[config.mk]
export PLATFORM = ihp-sg13g2
export DESIGN_NAME = seg_scan_ctrl
export DESIGN_NICKNAME = d
export VERILOG_FILES = /design/src/rtl/seg_pkg.sv /design/src/rtl/hex7seg_dec.sv /design/src/rtl/seg_scan_ctrl.sv
export SDC_FILE = /design/constraint.sdc
export NUM_CORES = 1
export LEC_CHECK = 0
export BUFFER_PORTS_ARGS = -buffer_cell sg13g2_buf_2
export CAP_MARGIN = 20
export CORE_UTILIZATION = 25
export CTS_CLUSTER_SIZE = 7
export DETAILED_ROUTE_END_ITERATION = 10
export PLACE_DENSITY = 0.4
export SYNTH_ARGS = -nofsm -noshare
export SYNTH_HDL_FRONTEND = slang
export SYNTH_SLANG_ARGS = --single-unit
[constraint.sdc]
create_clock -name clk -period 1.9 [get_ports clk]
set_input_delay 0.095 -clock clk [delete_from_list [all_inputs] [get_ports clk]]
set_output_delay 0.095 -clock clk [all_outputs]
set_load 0.005 [all_outputs]
[src/rtl/seg_pkg.sv]
// Shared constants for the 7-segment display path: glyph width, the dark
// glyph and the hex-to-segment table. All patterns are active-high {g,f,e,d,c,b,a}.
package seg_pkg;

   localparam int GLYPH_W = 7;

   // Glyph with every segment off (active-high view).
   localparam logic [GLYPH_W-1:0] SEG_OFF = 7'b000_0000;

   // Hex digit glyphs, indexed by nibble value.
   localparam logic [GLYPH_W-1:0] HEX_GLYPH [16] = '{
      7'b0111111, // 0
      7'b0000110, // 1
      7'b1011011, // 2
      7'b1001111, // 3
      7'b1100110, // 4
      7'b1101101, // 5
      7'b1111101, // 6
      7'b0000111, // 7
      7'b1111111, // 8
      7'b1101111, // 9
      7'b1110111, // A
      7'b1111100, // b
      7'b0111001, // C
      7'b1011110, // d
      7'b1111001, // E
      7'b1110001  // F
   };

endpackage

[src/rtl/hex7seg_dec.sv]
// Combinational hex nibble to 7-segment decoder, active-high {g..a}.
module hex7seg_dec
   import seg_pkg::*;
(
   input  logic [3:0]         nibble,
   output logic [GLYPH_W-1:0] glyph
);

   // Straight table lookup; every nibble value has a defined glyph.
   always_comb begin
      glyph = HEX_GLYPH[nibble];
   end

endmodule

[src/rtl/seg_scan_ctrl.sv]
// Multiplexed N-digit 7-segment scan controller. One digit slot lasts
// REFRESH_DIV clocks; the first GUARD clocks of each slot keep every anode
// off so the previous digit's segments never ghost onto the new anode.
// Slot content is captured once per slot, so mid-slot input changes are
// invisible until the next time that digit comes round.
module seg_scan_ctrl
   import seg_pkg::*;
#(
   parameter int NUM_DIGITS  = 4,
   parameter int REFRESH_DIV = 100000,
   parameter int GUARD       = 16,
   parameter int BLINK_DIV   = 25000000,
   parameter int ACTIVE_LOW  = 1
) (
   input  logic                          clk,
   input  logic                          rst,
   input  logic [4*NUM_DIGITS-1:0]       digits,
   input  logic [NUM_DIGITS-1:0]         raw_en,
   input  logic [GLYPH_W*NUM_DIGITS-1:0] raw_seg,
   input  logic [NUM_DIGITS-1:0]         dp_en,
   input  logic [NUM_DIGITS-1:0]         blank,
   input  logic [NUM_DIGITS-1:0]         blink_en,
   output logic [NUM_DIGITS-1:0]         an,
   output logic [GLYPH_W-1:0]            seg,
   output logic                          dp,
   output logic                          scan_tick,
   output logic                          blink_phase
);

   localparam int PRE_W   = (REFRESH_DIV > 1) ? $clog2(REFRESH_DIV) : 1;
   localparam int IDX_W   = (NUM_DIGITS > 1) ? $clog2(NUM_DIGITS) : 1;
   localparam int BLINK_W = (BLINK_DIV > 1) ? $clog2(BLINK_DIV) : 1;
   localparam logic POL   = (ACTIVE_LOW != 0);

   // Inactive level of each output pin group, in pin polarity.
   localparam logic [NUM_DIGITS-1:0] AN_IDLE  = {NUM_DIGITS{POL}};
   localparam logic [GLYPH_W-1:0]    SEG_IDLE = {GLYPH_W{POL}};

   logic [PRE_W-1:0]      pre_cnt_q,   pre_cnt_d;
   logic [IDX_W-1:0]      idx_q,       idx_d;
   logic [BLINK_W-1:0]    blink_cnt_q, blink_cnt_d;
   logic                  blink_phase_q, blink_phase_d;
   logic                  scan_tick_q, scan_tick_d;
   logic [GLYPH_W-1:0]    glyph_q,     glyph_d;
   logic                  dp_bit_q,    dp_bit_d;
   logic                  dark_q,      dark_d;
   logic [NUM_DIGITS-1:0] an_q,        an_d;
   logic [GLYPH_W-1:0]    seg_q,       seg_d;
   logic                  dp_q,        dp_d;

   logic [3:0]            sel_nibble;
   logic [GLYPH_W-1:0]    sel_raw;
   logic                  sel_raw_en, sel_dp_en, sel_blank, sel_blink_en;
   logic [GLYPH_W-1:0]    dec_glyph;
   logic                  pre_wrap, blink_wrap, capture;
   logic [NUM_DIGITS-1:0] an_act;

   hex7seg_dec u_dec (
      .nibble (sel_nibble),
      .glyph  (dec_glyph)
   );

   // Select the per-digit inputs belonging to the slot currently scanned.
   always_comb begin
      sel_nibble   = 4'h0;
      sel_raw      = SEG_OFF;
      sel_raw_en   = 1'b0;
      sel_dp_en    = 1'b0;
      sel_blank    = 1'b0;
      sel_blink_en = 1'b0;
      for (int i = 0; i < NUM_DIGITS; i++) begin
         if (idx_q == IDX_W'(i)) begin
            sel_nibble   = digits[4*i +: 4];
            sel_raw      = raw_seg[GLYPH_W*i +: GLYPH_W];
            sel_raw_en   = raw_en[i];
            sel_dp_en    = dp_en[i];
            sel_blank    = blank[i];
            sel_blink_en = blink_en[i];
         end
      end
   end

   // Counters, slot capture and next output values.
   always_comb begin
      pre_wrap      = (pre_cnt_q == PRE_W'(REFRESH_DIV - 1));
      blink_wrap    = (blink_cnt_q == BLINK_W'(BLINK_DIV - 1));
      capture       = (pre_cnt_q == '0);

      pre_cnt_d     = pre_wrap ? '0 : pre_cnt_q + PRE_W'(1);
      idx_d         = idx_q;
      if (pre_wrap) begin
         idx_d = (idx_q == IDX_W'(NUM_DIGITS - 1)) ? '0 : idx_q + IDX_W'(1);
      end
      scan_tick_d   = pre_wrap;

      blink_cnt_d   = blink_wrap ? '0 : blink_cnt_q + BLINK_W'(1);
      blink_phase_d = blink_wrap ? ~blink_phase_q : blink_phase_q;

      // Raw pattern wins over the decoded nibble; blank wins over blink.
      glyph_d  = glyph_q;
      dp_bit_d = dp_bit_q;
      dark_d   = dark_q;
      if (capture) begin
         glyph_d  = sel_raw_en ? sel_raw : dec_glyph;
         dp_bit_d = sel_dp_en;
         dark_d   = sel_blank | (sel_blink_en & blink_phase_q);
      end

      // The output registers see the freshly captured content in the
      // capture cycle itself, so a zero guard still shows the right glyph.
      an_act = '0;
      for (int i = 0; i < NUM_DIGITS; i++) begin
         an_act[i] = (idx_q == IDX_W'(i)) && (pre_cnt_q >= PRE_W'(GUARD)) && !dark_d;
      end
      an_d  = an_act ^ AN_IDLE;
      seg_d = (dark_d ? SEG_OFF : glyph_d) ^ SEG_IDLE;
      dp_d  = (!dark_d && dp_bit_d) ^ POL;
   end

   // State and output registers; reset forces every pin inactive at once.
   always_ff @(posedge clk or posedge rst) begin
      if (rst) begin
         pre_cnt_q     <= '0;
         idx_q         <= '0;
         blink_cnt_q   <= '0;
         blink_phase_q <= 1'b0;
         scan_tick_q   <= 1'b0;
         glyph_q       <= SEG_OFF;
         dp_bit_q      <= 1'b0;
         dark_q        <= 1'b1;
         an_q          <= AN_IDLE;
         seg_q         <= SEG_IDLE;
         dp_q          <= POL;
      end else begin
         pre_cnt_q     <= pre_cnt_d;
         idx_q         <= idx_d;
         blink_cnt_q   <= blink_cnt_d;
         blink_phase_q <= blink_phase_d;
         scan_tick_q   <= scan_tick_d;
         glyph_q       <= glyph_d;
         dp_bit_q      <= dp_bit_d;
         dark_q        <= dark_d;
         an_q          <= an_d;
         seg_q         <= seg_d;
         dp_q          <= dp_d;
      end
   end

   assign an          = an_q;
   assign seg         = seg_q;
   assign dp          = dp_q;
   assign scan_tick   = scan_tick_q;
   assign blink_phase = blink_phase_q;

endmodule

# Word level (Yosys, flattened, before mapping)
# Memories as Yosys holds them, arrays and structs flattened.
# Index checks and enable logic that the tools add are counted.
totals:
  regBits: 67
  latch_bits: 0
  ramBits: 0
  mem_bits_ro: 112
  in_bits: 62
  out_inout_bits: 14
  wordCells: 75
  memories: 1
classes:
  n_addsub: 3
  mul: 0
  n_div: 0
  magnitude_cmp: 2
  eq_ne: 5
  shifts: 0
  n_mux: 34
  bitwise_logic: 7
  reduce_logical: 12
mem_list:
  columns: ["memory", "depth", "word_bits", "rd", "rd_clocked_by_memory_dff", "wr", "line_no", "rtl"]
  rows:
  - ["(no name shown)", 16, 7, 1, 0, 0, "hex7seg_dec.sv:11", "glyph = HEX_GLYPH[nibble];"]
op_table:
  columns: ["cell", "count"]
  rows:
  - ["$mux 7", 9]
  - ["$add 25x1->25 const B", 1]
  - ["$eq 25x25->1 const B", 1]
  - ["$mux 25", 1]
  - ["$mux 1", 18]
  - ["$add 17x1->17 const B", 1]
  - ["$eq 17x17->1 const B", 1]
  - ["$ge 17x5->1 const B", 1]
  - ["$logic_not 17->1", 1]
  - ["$mux 17", 1]
  - ["$mux 4", 4]
  - ["$logic_and 1x1->1", 9]
  - ["$not 7->7", 1]
  - ["$ge 5x5->1 const B", 1]
  - ["$not 4->5", 1]
  - ["$eq 2x2->1 const B", 2]
  - ["$not 4->4", 1]
  - ["$add 2x1->2 const B", 1]
  - ["$eq 2x1->1 const B", 1]
  - ["$logic_not 2->1", 1]
  - ["$mux 2", 1]
  - ["$not 1->1", 2]
  - ["$and 1x1->1", 1]
  - ["$logic_not 1->1", 1]
  - ["$or 1x1->1", 1]

# Logic depth before layout (Yosys ltp)
# Gate-level depths: netlist of run 1.
logic_depth:
  word_depth: 13
  ltp_mapped: 8
  mapped_depth_nobuf: 5

# By module
# From an unflattened synthesis of run 1, not the netlist that was laid out.
hier_totals:
  cells_unflattened: 345
  area_unflattened_um2: 6510.0
modules_own_cells:
  columns: ["mod", "n_inst", "cells_per_inst", "area_per_inst_um2", "seq_area_each_um2"]
  rows:
  - ["seg_scan_ctrl", 1, 312, 6127.2, 3282.2]
  - ["hex7seg_dec", 1, 33, 382.8, 0.0]

# Least setup slack after synthesis of run 1
# Ideal clock, no wire load.
synth_timing:
  path_type: "register -> register"
  startpoint: "register pre_cnt_q[0]"
  endpoint: "register pre_cnt_q[16]"
  arrival_ps: 1072
  path_slack_ps: 710
  stages_incl_launch_ff: 6
  period_less_slack_ps: 1190
  cell_sequence: "dfrbpq_1 nand4_1 nor4_2 and3_2 nand3_1 mux2_1"
synth_between:
  elab_chain_cells: 2
synth_rtl:
  columns: ["element", "line_no", "rtl"]
  rows:
  - ["from (decl)", "seg_scan_ctrl.sv:39", "logic [PRE_W-1:0] pre_cnt_q, pre_cnt_d;"]
  - ["from (signal assigned)", "seg_scan_ctrl.sv:135", "pre_cnt_q <= pre_cnt_d;"]
  - ["$add 17x1->17 or $eq 17x17->1 (tied branches)", "seg_scan_ctrl.sv:89, seg_scan_ctrl.sv:85", null]
  - ["$mux 17 *", "seg_scan_ctrl.sv:89", "pre_cnt_d = pre_wrap ? '0 : pre_cnt_q + PRE_W'(1);"]
  - ["via pre_cnt_d[16]", "seg_scan_ctrl.sv:39", null]
# Mark *: on every way through the listed nets, which the timed path passes. The rest lies on a longest branch.
# A chain may end at the register's enable or synchronous reset.

# Final worst setup path of run 1
layout_timing:
  startpoint: "register idx_q[0]"
  endpoint: "register seg_q[5], in the netlist seg[5]"
layout_between:
  elab_chain_cells: 13
layout_rtl:
  columns: ["element", "line_no", "rtl"]
  rows:
  - ["from (decl)", "seg_scan_ctrl.sv:40", "logic [IDX_W-1:0] idx_q, idx_d;"]
  - ["from (signal assigned)", "seg_scan_ctrl.sv:136", "idx_q <= idx_d;"]
  - ["$logic_not 2->1", "seg_scan_ctrl.sv:72", "if (idx_q == IDX_W'(i)) begin"]
  - ["$mux 4 (4 in a row)", "seg_scan_ctrl.sv:72", null]
  - ["$not 4->5 (implied by the code)", "hex7seg_dec.sv:11", null]
  - ["$mem_v2 16x7", null, null]
  - ["$mux 7 (implied by the code) (2 in a row)", "hex7seg_dec.sv:11", null]
  - ["$mux 7", "seg_scan_ctrl.sv:104", "glyph_d = sel_raw_en ? sel_raw : dec_glyph;"]
  - ["$mux 7", "seg_scan_ctrl.sv:103", "if (capture) begin"]
  - ["$mux 7 *", "seg_scan_ctrl.sv:116", "seg_d = (dark_d ? SEG_OFF : glyph_d) ^ SEG_IDLE;"]
  - ["$not 7->7 (no source line) *", null, null]
  - ["to (signal assigned)", "seg_scan_ctrl.sv:144", "seg_q <= seg_d;"]
  - ["to (decl)", "seg_scan_ctrl.sv:48", "logic [GLYPH_W-1:0] seg_q, seg_d;"]
# Mark *: on every way between the ends. The rest lies on a longest branch, timed or not. The select of a mux whose other input is x is not followed.

==> results of run 1 <==
## per-layer routing
| layer | GRT usage [%] | vias to the layer above | part of all wire, % | routed length, um |
|---|---|---|---|---|
| Metal1 | - | 1520 | - | - |
| Metal2 | 10.60 | 1258 | 51 | 6498 |
| Metal3 | 8.168 | 38 | 48 | 6210 |
| Metal4 | 0.03420 | 0 | 1.1 | 140 |
| Metal5 | 0 | - | 0 | 0 |
## layout make-up
type / instances / area [um2] / area share [%]
timing repair buffer: 106 / 907.2 / 11.16
inverter: 28 / 152.4 / 1.875
sequential: 67 / 3282 / 40.37
multi-input combinational: 239 / 2968 / 36.51
clock buffer: 17 / 749.3 / 9.217
clock inverter: 13 / 70.76 / 0.8703
## final timing paths
path / endpoint / startpoint / depth (start not counted)
worst max-delay path: seg[5] / idx_q[0] / 7
worst min-delay path: blink_cnt_q[21] / rst / 3
worst max register to register: seg[5] / idx_q[0] / 7
worst min register to register: glyph_q[4] / glyph_q[4] / 2
max in group asynchronous: blink_cnt_q[23] / rst / 4
min in group clk: dp_bit_q / dp_en[0] / 4
## through the flow
| stage | hold WS (ns) | utilization (%) | setup WS [ns] | std cells | power (W) |
|---|---|---|---|---|---|
| after detailed placement | 0.2754 | 28.47 | 0.3601 | 440 | 0.002096 |
| after global routing | 0.1995 | 31.66 | 0.2140 | 470 | 0.003987 |
| final | 0.1879 | 31.66 | 0.3503 | 470 | 0.003871 |
| after CTS | 0.1831 | 31.66 | 0.3464 | 470 | 0.003910 |
| after global placement | 0.2753 | 28.47 | 0.4037 | 440 | 0.002096 |
| after floorplan | 0.2501 | - | 0.4262 | 348 | 0.002016 |
## where the power goes
part	internal, W	switching, W
Sequential	0.00192	0.00000808
Combinational	0.0000783	0.0000748
Clock	0.00128	0.000515
Total	0.00327	0.000597
## synth_stat cells, drive strengths merged
| master | count | area [um2] |
|---|---|---|
| nand3 | 19 | 172.4 |
| nor3 | 13 | 117.9 |
| a22oi | 10 | 108.5 |
| and4 | 4 | 58.06 |
| inv | 28 | 152.4 |
| buf | 14 | 166.9 |
| and2 | 8 | 72.58 |
| or2 | 3 | 27.22 |
| a21oi | 12 | 108.9 |
| nor4 | 11 | 206.8 |
| xnor2 | 32 | 464.5 |
| nor2 | 27 | 199.6 |
| and3 | 6 | 76.20 |
| a221oi | 1 | 14.52 |
| nand4 | 12 | 130.6 |
| nand2 | 21 | 156.0 |
| nand3b | 1 | 12.70 |
| dfrbpq | 67 | 3282 |
| mux4 | 14 | 533.4 |
| mux2 | 3 | 54.43 |
| nand2b | 2 | 18.14 |
| o21ai | 16 | 145.2 |
| or4 | 1 | 16.33 |
| a21o | 2 | 25.40 |
| nor2b | 11 | 103.4 |
| xor2 | 10 | 145.2 |
## flip-flops by register name, summed over array words and instances, names as in the netlist
signal / cells
blink_cnt_q: 25
pre_cnt_q: 17
glyph_q: 7
seg: 7
an: 4
idx_q: 2
blink_phase: 1
dark_q: 1
dp: 1
dp_bit_q: 1
scan_tick: 1
## cells by family after synthesis
family | after synthesis | synth area share [%]
buf+inv | 42 | 4.861
simple gates | 139 | 20.82
mux | 17 | 8.948
xor+xnor | 42 | 9.280
compound gates | 41 | 6.126
flops | 67 | 49.96
## cells in the final DEF, fill, tap and decap left out, types with 16 or more instances in the layout
| cell | n |
|---|---|
| buf_1 | 30 |
| buf_16 | 16 |
| buf_2 | 76 |
| dfrbpq_1 | 67 |
| inv_1 | 41 |
| nand2_1 | 20 |
| nand3_1 | 19 |
| nor2_1 | 26 |
| o21ai_1 | 16 |
| xnor2_1 | 32 |
## worst max-delay path: stages, from the launching register on
cell and delay, ns:
dfrbpq_1 0.31, buf_1 0.19, buf_1 0.19, nor2b_1 0.06, mux2_1 0.12, a21oi_1 0.24
nand2_2 0.19, o21ai_1 0.12
==> flow_metrics.py, run 1 <==
metrics = {
    "clocking": {
        "cts-hold-fix-buffers": 0,
        "clockBufferDepth": 2,
        "ctsResizeCount": 0,
        "htreeDepth": 4,
        "cts_tree": "done",
        "root_buffer": "buf_8",
        "cts_made_buffers": 17,
        "cts_sinks": 67,
        "worstSkewPairLatency_ns": 0.29,
        "cts_setup_buffers": 0,
        "clk_pin_slew_ns": 0.03,
    },
    "drt": {
        "wl_per_cell_um": 27.34,
        "detail-route-antenna-nets": 0,
        "drt_iter0_drc": 179,
        "drc": 0,
        "viasPerCell": 5.991,
        "via_count": 2816,
        "drt-total-wl_um": 12850,
        "drtPass1Iterations": 4,
    },
    "place": {
        "finalWeightedCongestion": 0.6375,
        "dp_hpwl_um": 10160,
        "io_buffers": 75,
        "place_area_um2": 7310,
    },
    "finish": {
        "fin_nets": 521,
        "syn_to_final_growth_pct": 23.75,
        "fill_cells": 1692,
        "antenna_cells": 0,
        "drive_above_1_share_pct": 22.55,
        "fin_area_um2": 8130,
    },
    "timing": {
        "slew-limit-headroom_pct": 84.82,
        "skew_ns": 0.004922,
        "fin_crit_ns": 1.550,
        "fmax_mhz": 645.3,
        "final_max_slew_viol_count": 0,
        "setup_viol": 0,
        "drv_fanout": 1,
        "worst_pin_slew_ns": 0.3807,
        "finalSetupTns_ns": 0,
        "fin_crit_sh_pct": 81.56,
        "rsz0062_at_grt": "no",
        "hold_viol": 0,
    },
    "run": {
        "drv_cap": 0,
    },
    "global_routing": {
        "grt_pass1_wl_um": 20420,
        "grt_pass1_vias": 3113,
        "antenna_found_initial": 0,
        "grt_max_degree": 17,
        "gr-total-overflow": 0,
        "track_usage_pct": 4.646,
    },
    "critical_path": {
        "critPathLaunchType": "flop",
        "crit_type": "reg2reg",
        "cp.required_ns": 2.06,
        "r2r_setup_slack_ns": 0.35,
        "crit_path_end_kind": "flop",
        "worstPathArrival_ns": 1.71,
        "worstPathMaxFanout": 8,
    },
    "power": {
        "ir_drop_uv": 4540,
        "leakage_nw": 1141,
        "power_density_nw_per_um2": 476.2,
    },
    "floorplan": {
        "dieHeight_um": 197.1,
        "fp.dieW_um": 197.1,
        "num_rows": 42,
        "core_area_um2": 25680,
        "dieArea_um2": 38850,
        "initial_core_util_pct": 25.58,
        "taps": 0,
        "ioPinCount": 76,
    },
    "synth": {
        "postSynthAreaPerCell_um2": 18.88,
        "seq_area_frac_synth_pct": 49.96,
        "synth-seq-cells": 67,
        "synth_cells": 348,
        "synth.yosys.warnings": 1,
        "synth_nets": 410,
        "synth.distinct_cells": 34,
        "synth_area_um2": 6570,
    },
    "hold_path": {
        "hold_class": "in2async",
    },
    "status": {
        "status": "finished, violations left",
        "failed_checks": "max-fanout violations",
    },
}
(Power assumes the default switching activity.)
==> inputs of run 2 (changes only) <==
==> constraint.sdc (replaced) <==
create_clock -name clk -period 1.6 [get_ports clk]
set_input_delay 0.08 -clock clk [delete_from_list [all_inputs] [get_ports clk]]
set_output_delay 0.08 -clock clk [all_outputs]
set_load 0.005 [all_outputs]
==> flow_metrics.py, run 2 (same netlist as run 1, synthesis figures left out) <==
metrics = {
    "drt": {
        "drt_iter0_drc": 174,
        "via_count": 2850,
        "drt-total-wl_um": 12690,
        "detail-route-antenna-nets": 0,
        "wl_per_cell_um": 26.88,
        "viasPerCell": 6.038,
        "drc": 0,
        "drtPass1Iterations": 4,
    },
    "timing": {
        "rsz0062_at_grt": "no",
        "fmax_mhz": 706.7,
        "fin_crit_sh_pct": 88.44,
        "skew_ns": 0.005000,
        "final.setup.worst_slack_ns": 0.1850,
        "final_max_slew_viol_count": 0,
        "setup_viol": 0,
        "worst_pin_slew_ns": 0.3349,
        "finalSetupTns_ns": 0,
        "hold_viol": 0,
        "drv_fanout": 1,
        "slew-limit-headroom_pct": 86.64,
        "fin_crit_ns": 1.415,
    },
    "place": {
        "pre_cts_ws_ns": 0.1328,
        "place_area_um2": 7341,
        "dp_hpwl_um": 10130,
        "io_buffers": 75,
        "finalWeightedCongestion": 0.6394,
    },
    "critical_path": {
        "reg2regPathDepth": 6,
        "cp_common_cell": "a22oi_1",
        "crit_type": "reg2reg",
        "slowest_delay_ns": 0.34,
        "cp.required_ns": 1.76,
        "r2r_end": "glyph_q[1]",
        "r2r_setup_slack_ns": 0.18,
        "worstPathArrival_ns": 1.57,
        "slowest_stage": "dfrbpq_1",
        "crit_chain": "buf_1 -> mux4_1 -> nor2b_2 -> a22oi_1 -> a22oi_1 -> a21oi_1",
        "critPathLaunchType": "flop",
        "crit_path_end_kind": "flop",
        "r2r-start": "idx_q[0]",
        "worstPathMaxFanout": 8,
    },
    "global_routing": {
        "antenna_found_initial": 0,
        "gr-total-overflow": 0,
        "grt_pass1_vias": 3175,
        "grt_pass1_wl_um": 20240,
        "grt_max_degree": 17,
        "track_usage_pct": 4.593,
    },
    "finish": {
        "fin_area_um2": 8163,
        "most-common-layout-cells": "buf_2 (85), dfrbpq_1 (66), inv_1 (41)",
        "fin_nets": 523,
        "ff_latch_area_um2": 3284,
        "largest_reg_flops": 25,
        "antenna_cells": 0,
        "final_common_cell": "buf_2",
        "top_regs": "blink_cnt_q x25, pre_cnt_q x17",
        "multiInputGateArea_um2": 2968,
        "drive_above_1_share_pct": 24.58,
        "top_register": "blink_cnt_q",
        "syn_to_final_growth_pct": 24.25,
        "fill_cells": 1670,
    },
    "clocking": {
        "htreeDepth": 4,
        "clockBufferDepth": 2,
        "clk_pin_slew_ns": 0.03,
        "worstSkewPairLatency_ns": 0.29,
        "root_buffer": "buf_8",
        "cts_made_buffers": 17,
        "cts_setup_buffers": 0,
        "cts_sinks": 67,
        "cts_tree": "done",
    },
    "floorplan": {
        "fp.dieW_um": 197.1,
        "dieArea_um2": 38850,
        "num_rows": 42,
        "taps": 0,
        "ioPinCount": 76,
        "core_area_um2": 25680,
        "dieHeight_um": 197.1,
        "initial_core_util_pct": 25.58,
    },
    "hold_path": {
        "hold_class": "in2async",
    },
    "status": {
        "status": "finished, violations left",
        "failed_checks": "max-fanout violations",
    },
    "run": {
        "drv_cap": 0,
    },
    "power": {
        "power_density_nw_per_um2": 562.4,
        "leakage_nw": 1144,
        "ir_drop_uv": 3722,
        "p_total_w": 0.004591,
    },
}
-- run 2: cell count changes in the layout (fill, tap and decap cells not counted), sizes merged --
cell and change:
buf +2
-- run 2: layout make-up --
| class | count | share of cell area, % |
|---|---|---|
| flip-flops and latches | 67 | 40.23 |
| multi-input cells | 239 | 36.36 |
| repair buffers | 108 | 11.49 |
| clock buffers | 17 | 9.180 |
| inverters | 28 | 1.867 |
| clock inverters | 13 | 0.8669 |
-- run 2: worst max-delay path, delay by kind of cell, from the launching register on --
kind	cells	cell delay (ns)
DFF	1	0.34
AOI/OAI and AO/OA	3	0.31
and+or+nand+nor	1	0.19
muxes	1	0.24
buffers and inverters	1	0.20
-- run 2: per-stage QoR --
stage	util, %	hold WS, ns	instances
finish	31.79	0.1470	472
global route	31.79	0.1747	472
CTS	31.78	0.1662	472
detailed placement	28.59	0.2786	442
global placement	28.59	0.2704	442
floorplan	-	0.2351	348
-- run 2: worst max-delay path by stage --
stage	startpoint	to	slack, ns	cells after the start
global placement	idx_q[1]	seg[0]	0.14	6
CTS	idx_q[1]	glyph_q[5]	0.12	6
detailed placement	idx_q[1]	glyph_q[5]	0.13	6
global route	idx_q[0]	glyph_q[2]	0.03	5
floorplan	rst	an[0]	0.14	1
finish	idx_q[0]	glyph_q[1]	0.18	6
-- run 2: where the power goes --
group / total [W] / internal (W) / switching [W]
Clock: 0.00212 / 0.00152 / 0.000606
Sequential: 0.00229 / 0.00228 / 0.00000965
Combinational: 0.000180 / 0.0000935 / 0.0000869
Total: 0.00459 / 0.00389 / 0.000703
-- run 2: routing by layer --
| metal | vias up | global-route usage (%) | wire, um |
|---|---|---|---|
| Metal1 | 1522 | - | - |
| Metal2 | 1302 | 10.35 | 6295 |
| Metal3 | 26 | 8.204 | 6300 |
| Metal4 | 0 | 0 | 93 |
| Metal5 | - | 0 | 0 |
-- run 2: what timing repair did --
item                       4_1_cts  5_1_grt
hold buffers                     0        0
setup endpoints to repair        0        3
resized for setup                0        1
==> inputs of run 3 (changes only) <==
--- a/config.mk
+++ b/config.mk
@@ -5,6 +5,7 @@
 export SDC_FILE = /design/constraint.sdc
 export NUM_CORES = 1
 export LEC_CHECK = 0
+export ABC_AREA = 1
 export BUFFER_PORTS_ARGS = -buffer_cell sg13g2_buf_2
 export CAP_MARGIN = 20
 export CORE_UTILIZATION = 25
==> flow_metrics.py, run 3 <==
metrics = {
    "finish": {
        "top_register": "blink_cnt_q",
        "drive_above_1_share_pct": 24.24,
        "multiInputGateArea_um2": 2520,
        "fin_nets": 608,
        "final_common_cell": "inv_1",
        "ff_latch_area_um2": 3290,
        "largest_reg_flops": 25,
        "syn_to_final_growth_pct": 31.38,
        "antenna_cells": 0,
        "fill_cells": 1625,
        "most-common-layout-cells": "inv_1 (88), buf_2 (83), dfrbpq_1 (63)",
        "top_regs": "blink_cnt_q x25, pre_cnt_q x17",
    },
    "timing": {
        "hold_viol": 0,
        "final.setup.worst_slack_ns": 0.1419,
        "fmax_mhz": 685.8,
        "hold_ws_ns": 0.1615,
        "fin_crit_ns": 1.458,
        "rsz0062_at_grt": "yes",
        "slew-limit-headroom_pct": 90.55,
        "fin_crit_sh_pct": 91.13,
        "final_max_slew_viol_count": 0,
        "drv_fanout": 1,
        "setup_viol": 0,
        "worst_pin_slew_ns": 0.2369,
        "skew_ns": 0.006920,
        "finalSetupTns_ns": 0,
    },
    "critical_path": {
        "cp_common_cell": "nor3_2",
        "path_delay_family": "simple AND/OR/NAND/NOR gates",
        "worstPathArrival_ns": 1.63,
        "crit_path_end_kind": "flop",
        "crit_buf_inv": 1,
        "cp.required_ns": 1.77,
        "critPathLaunchType": "flop",
        "slowest_delay_ns": 0.18,
        "slowest_stage": "dfrbpq_2",
        "crit_chain": "nand3_1 -> nor3_2 -> nand4_1 -> nor3_2 -> nand4_1 -> nor3_2 -> buf_8 -> nand3b_1 -> nand2_1 -> nor2_2",
        "worstPathMaxFanout": 7,
        "crit_type": "reg2reg",
    },
    "floorplan": {
        "core_area_um2": 24330,
        "fp.dieW_um": 192.4,
        "taps": 0,
        "num_rows": 41,
        "ioPinCount": 76,
        "initial_core_util_pct": 25.46,
        "dieHeight_um": 192.4,
        "dieArea_um2": 37010,
    },
    "power": {
        "power_density_nw_per_um2": 563.5,
        "ir_drop_uv": 5541,
        "leakage_nw": 1052,
    },
    "status": {
        "failed_checks": "max-fanout violations",
        "status": "finished, violations left",
    },
    "synth": {
        "synthTopCellsByArea": "dfrbpq_1 (53%), inv_1 (6.7%), nand2_1 (5.4%)",
        "synth_top_cell_by_area": "dfrbpq_1",
        "yosysMostFrequentCell": "inv_1",
        "synth_cells": 409,
        "netlist_top_cells_count": "inv_1 (76), dfrbpq_1 (67), nand2_1 (46)",
        "seq_area_frac_synth_pct": 53.01,
        "synth_flop_cell": "dfrbpq_1",
        "postSynthAreaPerCell_um2": 15.14,
        "synth.yosys.warnings": 1,
        "synth-seq-cells": 67,
        "synth.distinct_cells": 26,
        "synth_nets": 471,
        "synth_area_um2": 6193,
        "synth_top_area_share_pct": 53.01,
    },
    "global_routing": {
        "top_usage_layer": "Metal2",
        "track_usage_pct": 4.848,
        "grt_pass1_wl_um": 20330,
        "metal2_usage_pct": 11.37,
        "gr-total-overflow": 0,
        "grt_max_degree": 17,
        "grt_pass1_vias": 3278,
        "antenna_found_initial": 0,
        "grt.metal4_usage_pct": 0,
        "metal3_usage_pct": 8.302,
    },
    "run": {
        "drv_cap": 0,
    },
    "drt": {
        "detail-route-antenna-nets": 0,
        "dr_wl_metal3_um": 6256,
        "drt_iter0_drc": 111,
        "metal2_length_um": 6616,
        "via_count": 3087,
        "wl_per_cell_um": 23.50,
        "wl_metal4_um": 220,
        "drtPass1Iterations": 4,
        "drc": 0,
        "viasPerCell": 5.542,
        "drt-total-wl_um": 13090,
    },
    "clocking": {
        "htreeDepth": 4,
        "clockBufferDepth": 2,
        "cts_tree": "done",
        "root_buffer": "buf_8",
        "worstSkewPairLatency_ns": 0.29,
        "clk_pin_slew_ns": 0.03,
        "cts_made_buffers": 17,
        "cts_sinks": 67,
    },
    "hold_path": {
        "hold_class": "in2async",
    },
    "place": {
        "io_buffers": 75,
        "finalWeightedCongestion": 0.4493,
        "pre_cts_ws_ns": -0.01518,
        "dp_hpwl_um": 10580,
    },
}
[run 3: worst paths after layout]
path / to / cells after the start / from / slack, ns
worst min register to register: pre_cnt_q[0] / 1 / pre_cnt_q[0] / 0.26
max in group asynchronous: dp_bit_q / 4 / rst / 1.03
worst max register to register: blink_cnt_q[21] / 10 / blink_cnt_q[2] / 0.14
worst min-delay path: blink_cnt_q[1] / 2 / rst / 0.16
min in group clk: dp_bit_q / 5 / dp_en[2] / 0.16
worst max-delay path: blink_cnt_q[21] / 10 / blink_cnt_q[2] / 0.14
[run 3: logic make-up after synthesis]
kind of cell / Yosys count / share of synthesized area (%)
buffers and inverters: 83 / 7.502
DFF: 67 / 53.01
xor gates and xnor gates: 18 / 4.220
AOI/OAI and AO/OA: 66 / 10.51
and+or+nand+nor: 175 / 24.76
[run 3: power breakdown]
part,switching (W),internal [W]
logic,0.0000871,0.0000852
clock network,0.000613,0.00152
registers,0.00000488,0.00228
total,0.000705,0.00388
[run 3: metrics by stage]
step	utilization [%]	instance area [um2]	std cells	power, W
after CTS	32.86	7992	550	0.004629
after global routing	33.45	8136	557	0.004728
after floorplan	-	6193	409	0.002377
after global placement	29.45	7165	519	0.002471
final	33.45	8136	557	0.004585
after detailed placement	29.45	7165	519	0.002472
[run 3: what timing repair did]
item | in CTS | in global routing
hold buffers | 0 | 0
setup buffers | 1 | 7
setup endpoints to repair | 1 | 30
pin swaps | 1 | 6
resized for setup | 0 | 27
[run 3: layout make-up]
class,instances,area share (%)
sequential,67,40.43
multi-input combinational,259,30.98
timing repair buffer,125,13.40
clock buffer,17,9.211
inverter,76,5.107
clock inverter,13,0.8698
[run 3: layer usage]
layer | part of all wire [%] | up-vias
Metal4 | 1.7 | 0
Metal2 | 51 | 1381
Metal3 | 48 | 37
Metal1 | - | 1669
Metal5 | 0 | -
